## src/rtl/uart_pkt_rx_if.sv

```systemverilog
// Byte-strobe input and packet valid/ready output bundle of the UART packet deframer.
// The slave modport is the deframer's view; the master modport is the byte source plus the packet consumer.
interface uart_pkt_rx_if #(
    parameter int MAX_LEN = 16
);
    logic [7:0]           RX_DATA;
    logic                 RX_RECV;
    logic [7:0]           PKT_CMD;
    logic [7:0]           PKT_LEN;
    logic [8*MAX_LEN-1:0] PKT_DATA;
    logic                 PKT_VALID;
    logic                 PKT_READY;
    logic                 ERR_LEN;
    logic                 ERR_TIMEOUT;
    logic                 ERR_OVERRUN;

    modport master (
        output RX_DATA, RX_RECV, PKT_READY,
        input  PKT_CMD, PKT_LEN, PKT_DATA, PKT_VALID, ERR_LEN, ERR_TIMEOUT, ERR_OVERRUN
    );

    modport slave (
        input  RX_DATA, RX_RECV, PKT_READY,
        output PKT_CMD, PKT_LEN, PKT_DATA, PKT_VALID, ERR_LEN, ERR_TIMEOUT, ERR_OVERRUN
    );
endinterface

```

## src/rtl/uart_pkt_rx.sv

```systemverilog
// UART receive deframer: buffers single-byte strobes in a small FIFO and parses
// FF, CMD, LEN, DATA[LEN] frames into packets presented on a valid/ready handshake.
module uart_pkt_rx #(
    parameter int FIFO_DEPTH     = 4,
    parameter int MAX_LEN        = 16,
    parameter int TIMEOUT_CYCLES = 50000
) (
    input logic         CLK,
    input logic         RST,
    uart_pkt_rx_if.slave bus
);
    localparam int PTR_W = $clog2(FIFO_DEPTH);
    localparam int PW    = 8 * MAX_LEN;
    localparam int TO_W  = $clog2(TIMEOUT_CYCLES + 1);

    typedef enum logic [2:0] {HUNT, CMD, LEN, DATA, OUT} state_t;

    state_t            state, state_nxt;
    logic [7:0]        mem [FIFO_DEPTH];
    logic [PTR_W:0]    wr_ptr, rd_ptr;
    logic [7:0]        cmd_q, cmd_nxt;
    logic [7:0]        len_q, len_nxt;
    logic [7:0]        cnt_q, cnt_nxt;
    logic [PW-1:0]     pay_q, pay_nxt;
    logic [TO_W-1:0]   to_q, to_nxt;
    logic              empty, full, pop, push;
    logic              err_len, err_to;
    logic [7:0]        byte_rd;

    // The extra pointer bit distinguishes full from empty when the index bits match.
    assign empty   = (wr_ptr == rd_ptr);
    assign full    = (wr_ptr[PTR_W] != rd_ptr[PTR_W]) &&
                     (wr_ptr[PTR_W-1:0] == rd_ptr[PTR_W-1:0]);
    assign pop     = !empty && (state != OUT);
    assign push    = bus.RX_RECV && (!full || pop);
    assign byte_rd = mem[rd_ptr[PTR_W-1:0]];

    always_comb begin
        state_nxt = state;
        cmd_nxt   = cmd_q;
        len_nxt   = len_q;
        cnt_nxt   = cnt_q;
        pay_nxt   = pay_q;
        to_nxt    = to_q;
        err_len   = 1'b0;
        err_to    = 1'b0;

        case (state)
            HUNT: if (pop && byte_rd == 8'hFF) state_nxt = CMD;
            CMD: if (pop) begin
                cmd_nxt   = byte_rd;
                state_nxt = LEN;
            end
            LEN: if (pop) begin
                len_nxt = byte_rd;
                pay_nxt = '0;
                cnt_nxt = 8'd0;
                if ({24'd0, byte_rd} > MAX_LEN) begin
                    err_len   = 1'b1;
                    state_nxt = HUNT;
                end else if (byte_rd == 8'd0) begin
                    state_nxt = OUT;
                end else begin
                    state_nxt = DATA;
                end
            end
            DATA: if (pop) begin
                pay_nxt = (pay_q << 8) | PW'(byte_rd);
                cnt_nxt = cnt_q + 8'd1;
                if (cnt_q + 8'd1 == len_q) state_nxt = OUT;
            end
            OUT: if (bus.PKT_READY) state_nxt = HUNT;
            default: state_nxt = HUNT;
        endcase

        // Inside a frame, a non-popping cycle means the FIFO is empty, so the line has gone quiet.
        if (state == HUNT || state == OUT || pop) begin
            to_nxt = '0;
        end else if (to_q == TO_W'(TIMEOUT_CYCLES - 1)) begin
            err_to    = 1'b1;
            to_nxt    = '0;
            state_nxt = HUNT;
        end else begin
            to_nxt = to_q + TO_W'(1);
        end
    end

    always_ff @(posedge CLK) begin
        if (RST) begin
            state  <= HUNT;
            wr_ptr <= '0;
            rd_ptr <= '0;
            cmd_q  <= 8'd0;
            len_q  <= 8'd0;
            cnt_q  <= 8'd0;
            pay_q  <= '0;
            to_q   <= '0;
        end else begin
            state <= state_nxt;
            cmd_q <= cmd_nxt;
            len_q <= len_nxt;
            cnt_q <= cnt_nxt;
            pay_q <= pay_nxt;
            to_q  <= to_nxt;
            if (push) wr_ptr <= wr_ptr + (PTR_W+1)'(1);
            if (pop)  rd_ptr <= rd_ptr + (PTR_W+1)'(1);
        end
    end

    always_ff @(posedge CLK) begin
        if (push) mem[wr_ptr[PTR_W-1:0]] <= bus.RX_DATA;
    end

    // Combinational pulses are masked while reset is held so every output reads 0 in reset.
    assign bus.PKT_VALID   = (state == OUT) && !RST;
    assign bus.PKT_CMD     = cmd_q;
    assign bus.PKT_LEN     = len_q;
    assign bus.PKT_DATA    = pay_q;
    assign bus.ERR_LEN     = err_len && !RST;
    assign bus.ERR_TIMEOUT = err_to && !RST;
    assign bus.ERR_OVERRUN = bus.RX_RECV && full && !pop && !RST;
endmodule

```

## src/flat_wrapper.sv

```systemverilog
// flat-port wrapper written by rule: the top's interface ports become plain ports
module uart_pkt_rx_flat 
#(
    parameter int FIFO_DEPTH     = 4,
    parameter int MAX_LEN        = 16,
    parameter int TIMEOUT_CYCLES = 50000
)
  (CLK, RST, bus_RX_DATA, bus_RX_RECV, bus_PKT_READY, bus_PKT_CMD, bus_PKT_LEN, bus_PKT_DATA, bus_PKT_VALID, bus_ERR_LEN, bus_ERR_TIMEOUT, bus_ERR_OVERRUN);
  uart_pkt_rx_if #(.MAX_LEN(MAX_LEN)) bus_i ();
  input logic CLK;
  input logic RST;
  input wire logic [$bits(bus_i.RX_DATA)-1:0] bus_RX_DATA;
  input wire logic [$bits(bus_i.RX_RECV)-1:0] bus_RX_RECV;
  input wire logic [$bits(bus_i.PKT_READY)-1:0] bus_PKT_READY;
  output wire logic [$bits(bus_i.PKT_CMD)-1:0] bus_PKT_CMD;
  output wire logic [$bits(bus_i.PKT_LEN)-1:0] bus_PKT_LEN;
  output wire logic [$bits(bus_i.PKT_DATA)-1:0] bus_PKT_DATA;
  output wire logic [$bits(bus_i.PKT_VALID)-1:0] bus_PKT_VALID;
  output wire logic [$bits(bus_i.ERR_LEN)-1:0] bus_ERR_LEN;
  output wire logic [$bits(bus_i.ERR_TIMEOUT)-1:0] bus_ERR_TIMEOUT;
  output wire logic [$bits(bus_i.ERR_OVERRUN)-1:0] bus_ERR_OVERRUN;
  assign bus_i.RX_DATA = bus_RX_DATA;
  assign bus_i.RX_RECV = bus_RX_RECV;
  assign bus_i.PKT_READY = bus_PKT_READY;
  assign bus_PKT_CMD = bus_i.PKT_CMD;
  assign bus_PKT_LEN = bus_i.PKT_LEN;
  assign bus_PKT_DATA = bus_i.PKT_DATA;
  assign bus_PKT_VALID = bus_i.PKT_VALID;
  assign bus_ERR_LEN = bus_i.ERR_LEN;
  assign bus_ERR_TIMEOUT = bus_i.ERR_TIMEOUT;
  assign bus_ERR_OVERRUN = bus_i.ERR_OVERRUN;
  uart_pkt_rx #(.FIFO_DEPTH(FIFO_DEPTH), .MAX_LEN(MAX_LEN), .TIMEOUT_CYCLES(TIMEOUT_CYCLES)) u_core (.CLK(CLK), .RST(RST), .bus(bus_i));
endmodule
```

## config.mk

```make
export PLATFORM = asap7
export DESIGN_NAME = uart_pkt_rx_flat
export DESIGN_NICKNAME = d
export VERILOG_FILES = /design/src/rtl/uart_pkt_rx_if.sv /design/src/rtl/uart_pkt_rx.sv /design/src/flat_wrapper.sv
export SDC_FILE = /design/constraint.sdc
export NUM_CORES = 1
export LEC_CHECK = 0
export BUFFER_PORTS_ARGS = -buffer_cell BUFx2_ASAP7_75t_R
export CAP_MARGIN = 20
export CORE_MARGIN = 0.5
export CORE_UTILIZATION = 45
export CORNER = TC
export DETAILED_ROUTE_END_ITERATION = 16
export PLACE_DENSITY = 0.77
export SLEW_MARGIN = 0
export SYNTH_ARGS = -nofsm -noshare
export SYNTH_HDL_FRONTEND = slang
export SYNTH_SLANG_ARGS = --single-unit
export TNS_END_PERCENT = 20
```

## constraint.sdc

```tcl
# times in ps, capacitances in fF
create_clock -name CLK -period 367 [get_ports CLK]
set_clock_uncertainty 15 [all_clocks]
set_input_delay 55.05 -clock CLK [delete_from_list [all_inputs] [get_ports CLK]]
set_output_delay 55.05 -clock CLK [all_outputs]
set_load 2 [all_outputs]
```

==> results of run 1 <==
cells in the final DEF, fill, tap and decap left out, types with 2 or more instances in the layout:
| cell type | count |
|---|---|
| NOR3x1 | 2 |
| BUFx8 | 23 |
| XOR2x2 | 10 |
| BUFx3 | 39 |
| INVx3 | 3 |
| AND2x2 | 136 |
| AND3x1 | 26 |
| OR2x2 | 18 |
| OA31x2 | 3 |
| BUFx10 | 5 |
| DFFHQNx1 | 209 |
| BUFx24 | 3 |
| OAI22x1 | 123 |
| OR4x1 | 11 |
| OR3x1 | 20 |
| OA21x2 | 51 |
| BUFx4f | 6 |
| OA211x2 | 30 |
| DFFHQNx2 | 2 |
| XNOR2x2 | 4 |
| BUFx6f | 6 |
| AO21x1 | 32 |
| NOR2x1 | 16 |
| OR5x1 | 5 |
| OAI21x1 | 8 |
| NAND2x1 | 63 |
| AOI21x1 | 9 |
| AND4x1 | 3 |
| BUFx4 | 3 |
| BUFx2 | 197 |
| INVx1 | 175 |
flip-flops by register name, indices dropped and copies added, names as in the netlist, named ones only:
name / count
u_core.wr_ptr: 3
u_core.cnt_q: 8
u_core.bus.PKT_CMD: 8
u_core.rd_ptr: 3
u_core.mem: 32
u_core.bus.PKT_LEN: 8
u_core.to_q: 16
u_core.state: 3
u_core.bus.PKT_DATA: 128
metal layers:
| layer | part of all wire, % | track usage, % | vias up |
|---|---|---|---|
| M1 | - | - | 3778 |
| M2 | 43 | 22.2 | 4960 |
| M3 | 48 | 17.4 | 418 |
| M4 | 6.6 | 2.18 | 120 |
| M5 | 3.3 | 2.03 | 0 |
| M6 | 0 | 0 | 0 |
| M7 | 0 | 0 | - |
cells in the mapped netlist:
cell type / number
AOI21x1: 9
XOR2x2: 10
OA31x2: 3
NOR3x1: 2
AO221x1: 1
AND5x1: 1
AND3x1: 26
OR2x2: 18
XNOR2x2: 4
OA21x2: 51
OAI21x1: 8
NOR2x1: 16
NAND2x1: 64
AND3x2: 1
OA33x2: 1
OAI22x1: 123
AND2x2: 137
AOI211x1: 1
AND4x1: 3
DFFHQNx1: 211
BUFx2: 67
OR4x1: 11
INVx1: 176
AO21x1: 32
OR3x1: 20
OA211x2: 30
OR5x1: 5
per-stage QoR:
stage	utilization (%)	TNS, ps	power, mW	instances	hold slack (ps)
global route	53.8	-183	1.76	1376	0.965
CTS	53.5	-149	1.71	1366	0.230
finish	53.8	-147	1.71	1376	6.01
global placement	50.1	0	1.08	1281	53.1
detailed placement	50.1	0	1.09	1281	53.0
floorplan	-	0	1.04	1031	50.3
area by class of cell:
| class | instances | area [um2] | share of cell area [%] |
|---|---|---|---|
| inverters | 176 | 7.73 | 4.79 |
| flip-flops and latches | 211 | 61.6 | 38.2 |
| multi-input cells | 577 | 62.0 | 38.5 |
| well taps | 128 | 3.73 | 2.32 |
| clock buffers | 46 | 7.13 | 4.42 |
| repair buffers | 236 | 18.9 | 11.7 |
| clock inverters | 2 | 0.146 | 0.0904 |
cell families after synthesis:
group	share of synthesized area, %
simple gates	19.9
compound gates	23.9
buf+inv	9.25
flops	45.2
xor+xnor	1.65
power by group through the flow:
stage               combinational [mW]  sequential [mW]  clock (mW)
floorplan                        0.255            0.786           0
detailed placement               0.296            0.790           0
global route                     0.350            0.769       0.642
finish                           0.334            0.768       0.612
CTS                              0.328            0.768       0.619
global placement                 0.292            0.790           0
worst reg2reg max path: cells and delay by family (launching register included):
| kind | cells | stage delay (ps) |
|---|---|---|
| buffers and inverters | 6 | 124 |
| AOI/OAI and AO/OA | 3 | 83 |
| and+or+nand+nor | 3 | 80 |
| DFF | 1 | 58 |
worst max-delay path by stage:
stage | startpoint | endpoint | slack (ps) | cells past startpoint
6_report | register | bus_ERR_LEN | -72 | 8
5_1_grt | register | bus_ERR_LEN | -85 | 8
4_1_cts | register | bus_ERR_LEN | -75 | 8
3_5_place_dp | u_core.to_q[3] | u_core.to_q[14] | 11 | 6
3_3_place_gp | u_core.to_q[3] | u_core.to_q[14] | 15 | 6
2_1_floorplan | u_core.to_q[0] | u_core.to_q[14] | 0.4 | 6
timing repair:
item | in CTS | in global routing
setup endpoints to repair | 3 | 4
hold endpoints to repair | 41 | 20
setup buffers | 10 | 4
gates cloned | 2 | 0
pin swaps | 4 | 7
hold buffers | 25 | 6
gates resized for setup | 6 | 8
==> flow_summary.ini, run 1 <==
[setup_path]
critPathTopFamily = compound AO/OA/AOI/OAI gates
worst-path-buf-inv = 3
r2r_cells = 12
cp-start-kind = register
crit-reg2reg-capture = u_core.state[2]
cp_slowest_stage_delay_ps = 58
slowest_stage = DFFHQNx1
critPathKind = reg2out
worstPathArrival_ps = 369
r2r_setup_slack_ps = -5
cp_max_fo = 6
worstSetupEndpointType = output port
crit_chain = BUFx3 -> BUFx6f -> NAND2x1 -> OA211x2 -> OR4x1 -> OA21x2 -> OA211x2 -> BUFx6f
cp.required_ps = 297

[detailed_routing]
ant_nets = 0
via_per_inst = 6.74
num_vias = 9276
drtPass1Iterations = 3
wl_m2_mm = 1.09
drt_iter0_markers = 250
drc = 0
wl_m4_um = 170
wl_mm = 2.57
m3WireLength_mm = 1.22
wl_per_cell_um = 1.87

[logic_synthesis]
yosys_warnings = 1
seq_area_frac_synth_pct = 45.2
synth_cell_type_count = 27
mappedNetlistNets = 1043
syn-instance-count = 1031
netlist_area_um2 = 136
synth.avg_cell_area_um2 = 0.132
yosys.area.top_type_share_pct = 45.2
synth_seq_cells = 211
yosysTopAreaCell = DFFHQNx1
synth_area_leaders = DFFHQNx1 45%, OAI22x1 13%, AND2x2 8.8%

[grt]
grt_max_degree = 81
grt_overflow = 0
grt_pass1_vias = 8636
grt_util_all_layers_pct = 8.99
grt_pass1_wl_mm = 4.14

[cts]
cts_tree = built
cts_buffers = 26
clockRootBuffer = BUFx4
ctsHtreeMaxLevel = 1
clkSinkCount = 211
clk_path_buf_depth = 3
clk_latency_ps = 99
cts.reportedPaths.clkPinSlew_ps = 15

[sta]
rsz0062_at_grt = yes
fin_ws_ps = -72.4
relSlewSlack_pct = 34.0
final-setup-viol-count = 3
fmax_mhz = 2280
final-hold-violation-count = 0
worst_pin_slew_ps = 211
finalCritPeriodShare_pct = 120
slew_viol_final = 0
period_minus_slack_ps = 439

[die]
die_w_um = 18.4
start_util_pct = 45.4
fp.dieH_um = 18.4
die_area_um2 = 338
rows = 64
fp.coreArea_um2 = 300
io_pins = 160

[pwr]
switching_share_pct = 25.0
pwr-share-comb_pct = 19.5
power_density_nw_per_um2 = 10600
power.internal_mw = 1.29
irDropWorstVdd_mv = 3.66
seq_power_share_pct = 44.8
power.switching_mw = 0.428
power.leakage_nw = 166
clockPowerShare_pct = 35.7

[run]
drv_cap = 0

[status]
status = complete, but fails checks
violations = setup timing

[final_layout]
fillCellCount = 1504
fin_nets = 1240
n_antenna_cell = 0
drive_gt1_share_pct = 43.5
finalInstanceArea_um2 = 161
syn_to_final_growth_pct = 18.5

[placed_design]
pre_cts_ws_ps = 10.8
globalplace.congestion = 0.549
port-buffer-count = 159
placed_cell_area_um2 = 150
dp_hpwl_mm = 1.75

[min_path]
hold_depth = 4
hold_start = bus_RX_DATA[3]
min_to = u_core.mem[0][3]
hold_path.class = in2reg
Note: power is estimated with default switching activity, not from simulation.
==> inputs of run 2 (changes only) <==
Settings changed: CELL_PAD_IN_SITES_DETAIL_PLACEMENT set to 1, CELL_PAD_IN_SITES_GLOBAL_PLACEMENT set to 2, CORE_UTILIZATION 45 to 34, PLACE_DENSITY 0.77 to 0.86.
==> run 2 against run 1 <==
Effect of this change: the flow still finishes with violations (setup timing); core utilization fell by 12 points; cell area rose by 1.3%; clock power fell by 3%; power fell by 0.38%; die area rose by 30%; flip-flop and latch count did not move; count of clock-buffer cells in the layout did not move; register-to-register slack improved by 10 ps; maximum frequency fell by 0.15%; worst setup slack got worse by 0.66 ps; critical endpoint unchanged; largest cell class unchanged.
==> flow_summary.ini, run 2 (synthesis results as in run 1) <==
[detailed_routing]
ant_nets = 0
drtPass1Iterations = 3
wl_per_cell_um = 2.01
drc = 0
num_vias = 9374
wl_mm = 2.83
drt_iter0_markers = 217
via_per_inst = 6.66

[sta]
final-setup-viol-count = 2
worst_pin_slew_ps = 225
rsz0062_at_grt = yes
fin_ws_ps = -73.1
slew_viol_final = 0
period_minus_slack_ps = 440
fmax_mhz = 2270
relSlewSlack_pct = 29.6
final-hold-violation-count = 0
finalCritPeriodShare_pct = 120

[setup_path]
worstSetupEndpointType = output port
cp.required_ps = 297
cp_max_fo = 7
critPathKind = reg2out
worstPathArrival_ps = 370
cp-start-kind = register

[status]
status = complete, but fails checks
violations = setup timing

[pwr]
power_density_nw_per_um2 = 10500
irDropWorstVdd_mv = 2.64
power.leakage_nw = 169
power.total_mw = 1.71

[die]
io_pins = 160
start_util_pct = 34.6
rows = 73
fp.coreArea_um2 = 393
die_area_um2 = 441
fp.dieH_um = 21.0
die_w_um = 21.0

[final_layout]
layoutNonFillerInstCount = 1408
largest_register_ff_count = 128
syn_to_final_growth_pct = 20.0
layout_commonest_cell = DFFHQNx1
n_antenna_cell = 0
final_cell_mix = 209 x DFFHQNx1, 205 x BUFx2, 175 x INVx1, 136 x AND2x2, 123 x OAI22x1
drive_gt1_share_pct = 44.1
fin_nets = 1255

[run]
drv_cap = 0

[cts]
cts.reportedPaths.clkPinSlew_ps = 16
ctsHtreeMaxLevel = 1
cts_tree = built
clkSinkCount = 211
clk_latency_ps = 103
cts_buffers = 27
clk_path_buf_depth = 3
clockRootBuffer = BUFx4

[placed_design]
dp_hpwl_mm = 1.96
globalplace.congestion = 0.533
dp_cells = 1302
port-buffer-count = 159

[grt]
grt_util_all_layers_pct = 7.68
grt_max_degree = 150
grt_pass1_wl_mm = 4.51
grt_overflow = 0
grt_pass1_vias = 9164

[min_path]
hold_path.class = in2reg
run 2: cell count changes in the layout (fill, tap and decap cells not counted), sizes merged:
| cell | before | now |
|---|---|---|
| BUF | 282 | 296 |
run 2: layout make-up:
class	count	area, um2
fillers	2400	229
multi-input cells	577	62.0
flip-flops and latches	211	61.6
repair buffers	250	20.7
inverters	176	7.73
clock buffers	46	6.85
well taps	146	4.26
clock inverters	2	0.146
run 2: final timing paths:
kind | startpoint | end | slack (ps) | depth (start not counted)
hold reg to reg | u_core.mem[1][7] | u_core.mem[1][7] | 53 | 2
hold / removal | RST | u_core.state[2] | 10 | 5
setup / recovery | register | bus_ERR_LEN | -73 | 7
setup reg to reg | register | u_core.state[2] | 5 | 11
run 2: report_power, final:
group          leakage (nW)  switching, mW  internal (mW)
registers              46.6         0.0225          0.746
logic                   113          0.163          0.181
clock network          9.21          0.249          0.346
run 2: metal layers:
metal | wire length (um) | GRT usage, % | up-vias
M2 | 1210 | 18.7 | 5118
M7 | 0 | 0 | -
M6 | 0 | 0 | 0
M4 | 170 | 1.55 | 123
M5 | 91 | 1.73 | 0
M1 | - | - | 3807
M3 | 1360 | 15.4 | 326
run 2: per-stage QoR:
step	setup WS [ps]	instance area (um2)	setup TNS [ps]	util, %	hold slack (ps)
final	-73.1	163	-125	41.6	10.1
after CTS	-77.3	162	-144	41.3	7.37
after detailed placement	19.9	151	0	38.5	52.8
after global routing	-86.9	163	-160	41.6	5.80
after floorplan	0.386	136	0	-	50.3
after global placement	22.5	151	0	38.5	53.1
run 2: critical path, stage by stage (launching register included):
cell and delay (ps):
DFFHQNx1 66, BUFx10 33, NAND2x1 8, OA211x2 39, OR4x1 43, OA21x2 25
OA211x2 34, BUFx6f 20
run 2: what timing repair did:
action | 4_1_cts | 5_1_grt
endpoints found under the hold margin | 44 | 0
gates cloned | 2 | 0
setup endpoints to repair | 3 | 37
hold buffers | 41 | 0
setup buffers | 7 | 7
pin swaps | 6 | 4
gates resized for setup | 8 | 2
==> inputs of run 3 (changes only) <==
Settings changed: CORE_UTILIZATION 34 to 38, CTS_BUF_LIST set to BUFx16f_ASAP7_75t_R, PLACE_DENSITY 0.86 to 0.9, TNS_END_PERCENT 20 to 10.
Clock period 367 ps to 471 ps, I/O delays scaled along.
==> run 3 against run 2 <==
Effect of this change: the flow now finishes without violations; power fell by 26%; wire length fell by 5.3%; flip-flop and latch count did not move; via count fell by 4.7%; critical path depth did not move; highest routed layer unchanged; clock power fell by 26%; register-to-register slack improved by 79 ps; worst setup slack improved by 91 ps; sequential power fell by 22%; non-clock buffer count fell by 79; cell count fell by 7.9%.
==> flow_summary.ini, run 3 (synthesis results as in run 1) <==
[placed_design]
dp_hpwl_mm = 1.92
globalplace.congestion = 0.534
placed_cell_area_um2 = 148
port-buffer-count = 159

[min_path]
hold_depth = 2
hold_path.class = in2reg
hold_start = bus_RX_DATA[7]
min_to = u_core.mem[2][7]

[die]
fp.dieH_um = 19.9
start_util_pct = 38.7
io_pins = 160
die_area_um2 = 397
fp.coreArea_um2 = 351
die_w_um = 19.9
rows = 69

[setup_path]
critPathKind = reg2out
cp_max_fo = 32
crit-reg2reg-capture = u_core.to_q[14]
critPathTopFamily = compound AO/OA/AOI/OAI gates
cp_slowest_stage_delay_ps = 52
crit_chain = BUFx3 -> NAND2x1 -> OA211x2 -> OR4x1 -> OA21x2 -> OA211x2 -> BUFx2
r2r_setup_slack_ps = 84
worstPathArrival_ps = 368
timing.rr.start = u_core.to_q[0]
cp-start-kind = register
worstSetupEndpointType = output port
cp.required_ps = 385
path_depth = 7
path_common_cell = OA211x2
worst-path-buf-inv = 2
r2r_cells = 6
slowest_stage = BUFx3

[sta]
worst_pin_slew_ps = 190
relSlewSlack_pct = 40.6
final-setup-viol-count = 0
period_minus_slack_ps = 453
slew_viol_final = 0
rsz0062_at_grt = no
fmax_mhz = 2210
finalCritPeriodShare_pct = 96.2
final-hold-violation-count = 0
tns_ps = 0
whs_ps = 14.0

[cts]
clkSinkCount = 211
cts_buffers = 14
ctsHtreeMaxLevel = 1
cts.reportedPaths.clkPinSlew_ps = 18
clk_path_buf_depth = 3
cts_tree = built
postCtsSetupBuffers = 0
clockRootBuffer = BUFx16f
clk_latency_ps = 69

[status]
status = complete, no violations

[final_layout]
finalInstanceArea_um2 = 154
syn_to_final_growth_pct = 13.3
layout_commonest_cell = DFFHQNx1
n_antenna_cell = 0
final_cell_mix = 210 x DFFHQNx1, 176 x INVx1, 159 x BUFx2, 137 x AND2x2, 123 x OAI22x1
fin_nets = 1163
drive_gt1_share_pct = 38.9
largest_register_ff_count = 128
utilization_pct = 43.9

[grt]
grt_pass1_wl_mm = 4.23
grt_pass1_vias = 8512
grt_util_all_layers_pct = 8.08
grt_max_degree = 75
grt_overflow = 0

[detailed_routing]
via_per_inst = 6.89
wl_per_cell_um = 2.06
drt_iter0_markers = 290
num_vias = 8934
drc = 0
wl_mm = 2.68
drtPass1Iterations = 4
ant_nets = 0

[pwr]
power.leakage_nw = 155
irDropWorstVdd_mv = 3.00
power_density_nw_per_um2 = 8190
power.total_mw = 1.26

[run]
drv_cap = 0
## run 3: worst max-delay path by stage
stage | endpoint | slack (ps) | from
after CTS | bus_ERR_LEN | 6 | register
after floorplan | u_core.to_q[14] | 100 | u_core.to_q[0]
after global placement | bus_ERR_LEN | 89 | register
final | bus_ERR_LEN | 18 | register
after detailed placement | bus_ERR_LEN | 82 | register
after global routing | bus_ERR_LEN | 4 | register
## run 3: power breakdown
group / internal [mW] / switching [mW] / leakage, nW
logic: 0.103 / 0.116 / 99.2
registers: 0.581 / 0.0192 / 46.5
clock network: 0.242 / 0.200 / 8.93
total: 0.927 / 0.336 / 155
## run 3: stage by stage
step	setup slack [ps]	instances
3_5_place_dp	82.2	1273
3_3_place_gp	88.6	1273
5_1_grt	4.33	1297
6_report	17.8	1297
4_1_cts	5.64	1297
2_1_floorplan	99.8	1031
## run 3: repair_timing
action	in CTS	in global routing
hold buffers	0	0
gates resized for setup	0	1
setup endpoints to repair	0	1
## run 3: final cells by class
cell class	count	area, um2
clock buffers	16	5.13
clock inverters	8	0.831
fillers	2156	197
inverters	176	7.73
multi-input cells	577	61.9
flip-flops and latches	211	61.5
well taps	138	4.02
repair buffers	171	12.9
## run 3: layer usage
layer	global-route usage (%)	up-vias	wire length [um]
M5	1.92	0	100
M4	1.49	107	161
M7	0	-	0
M3	16.0	325	1290
M1	-	3612	-
M2	19.9	4890	1130
M6	0	0	0
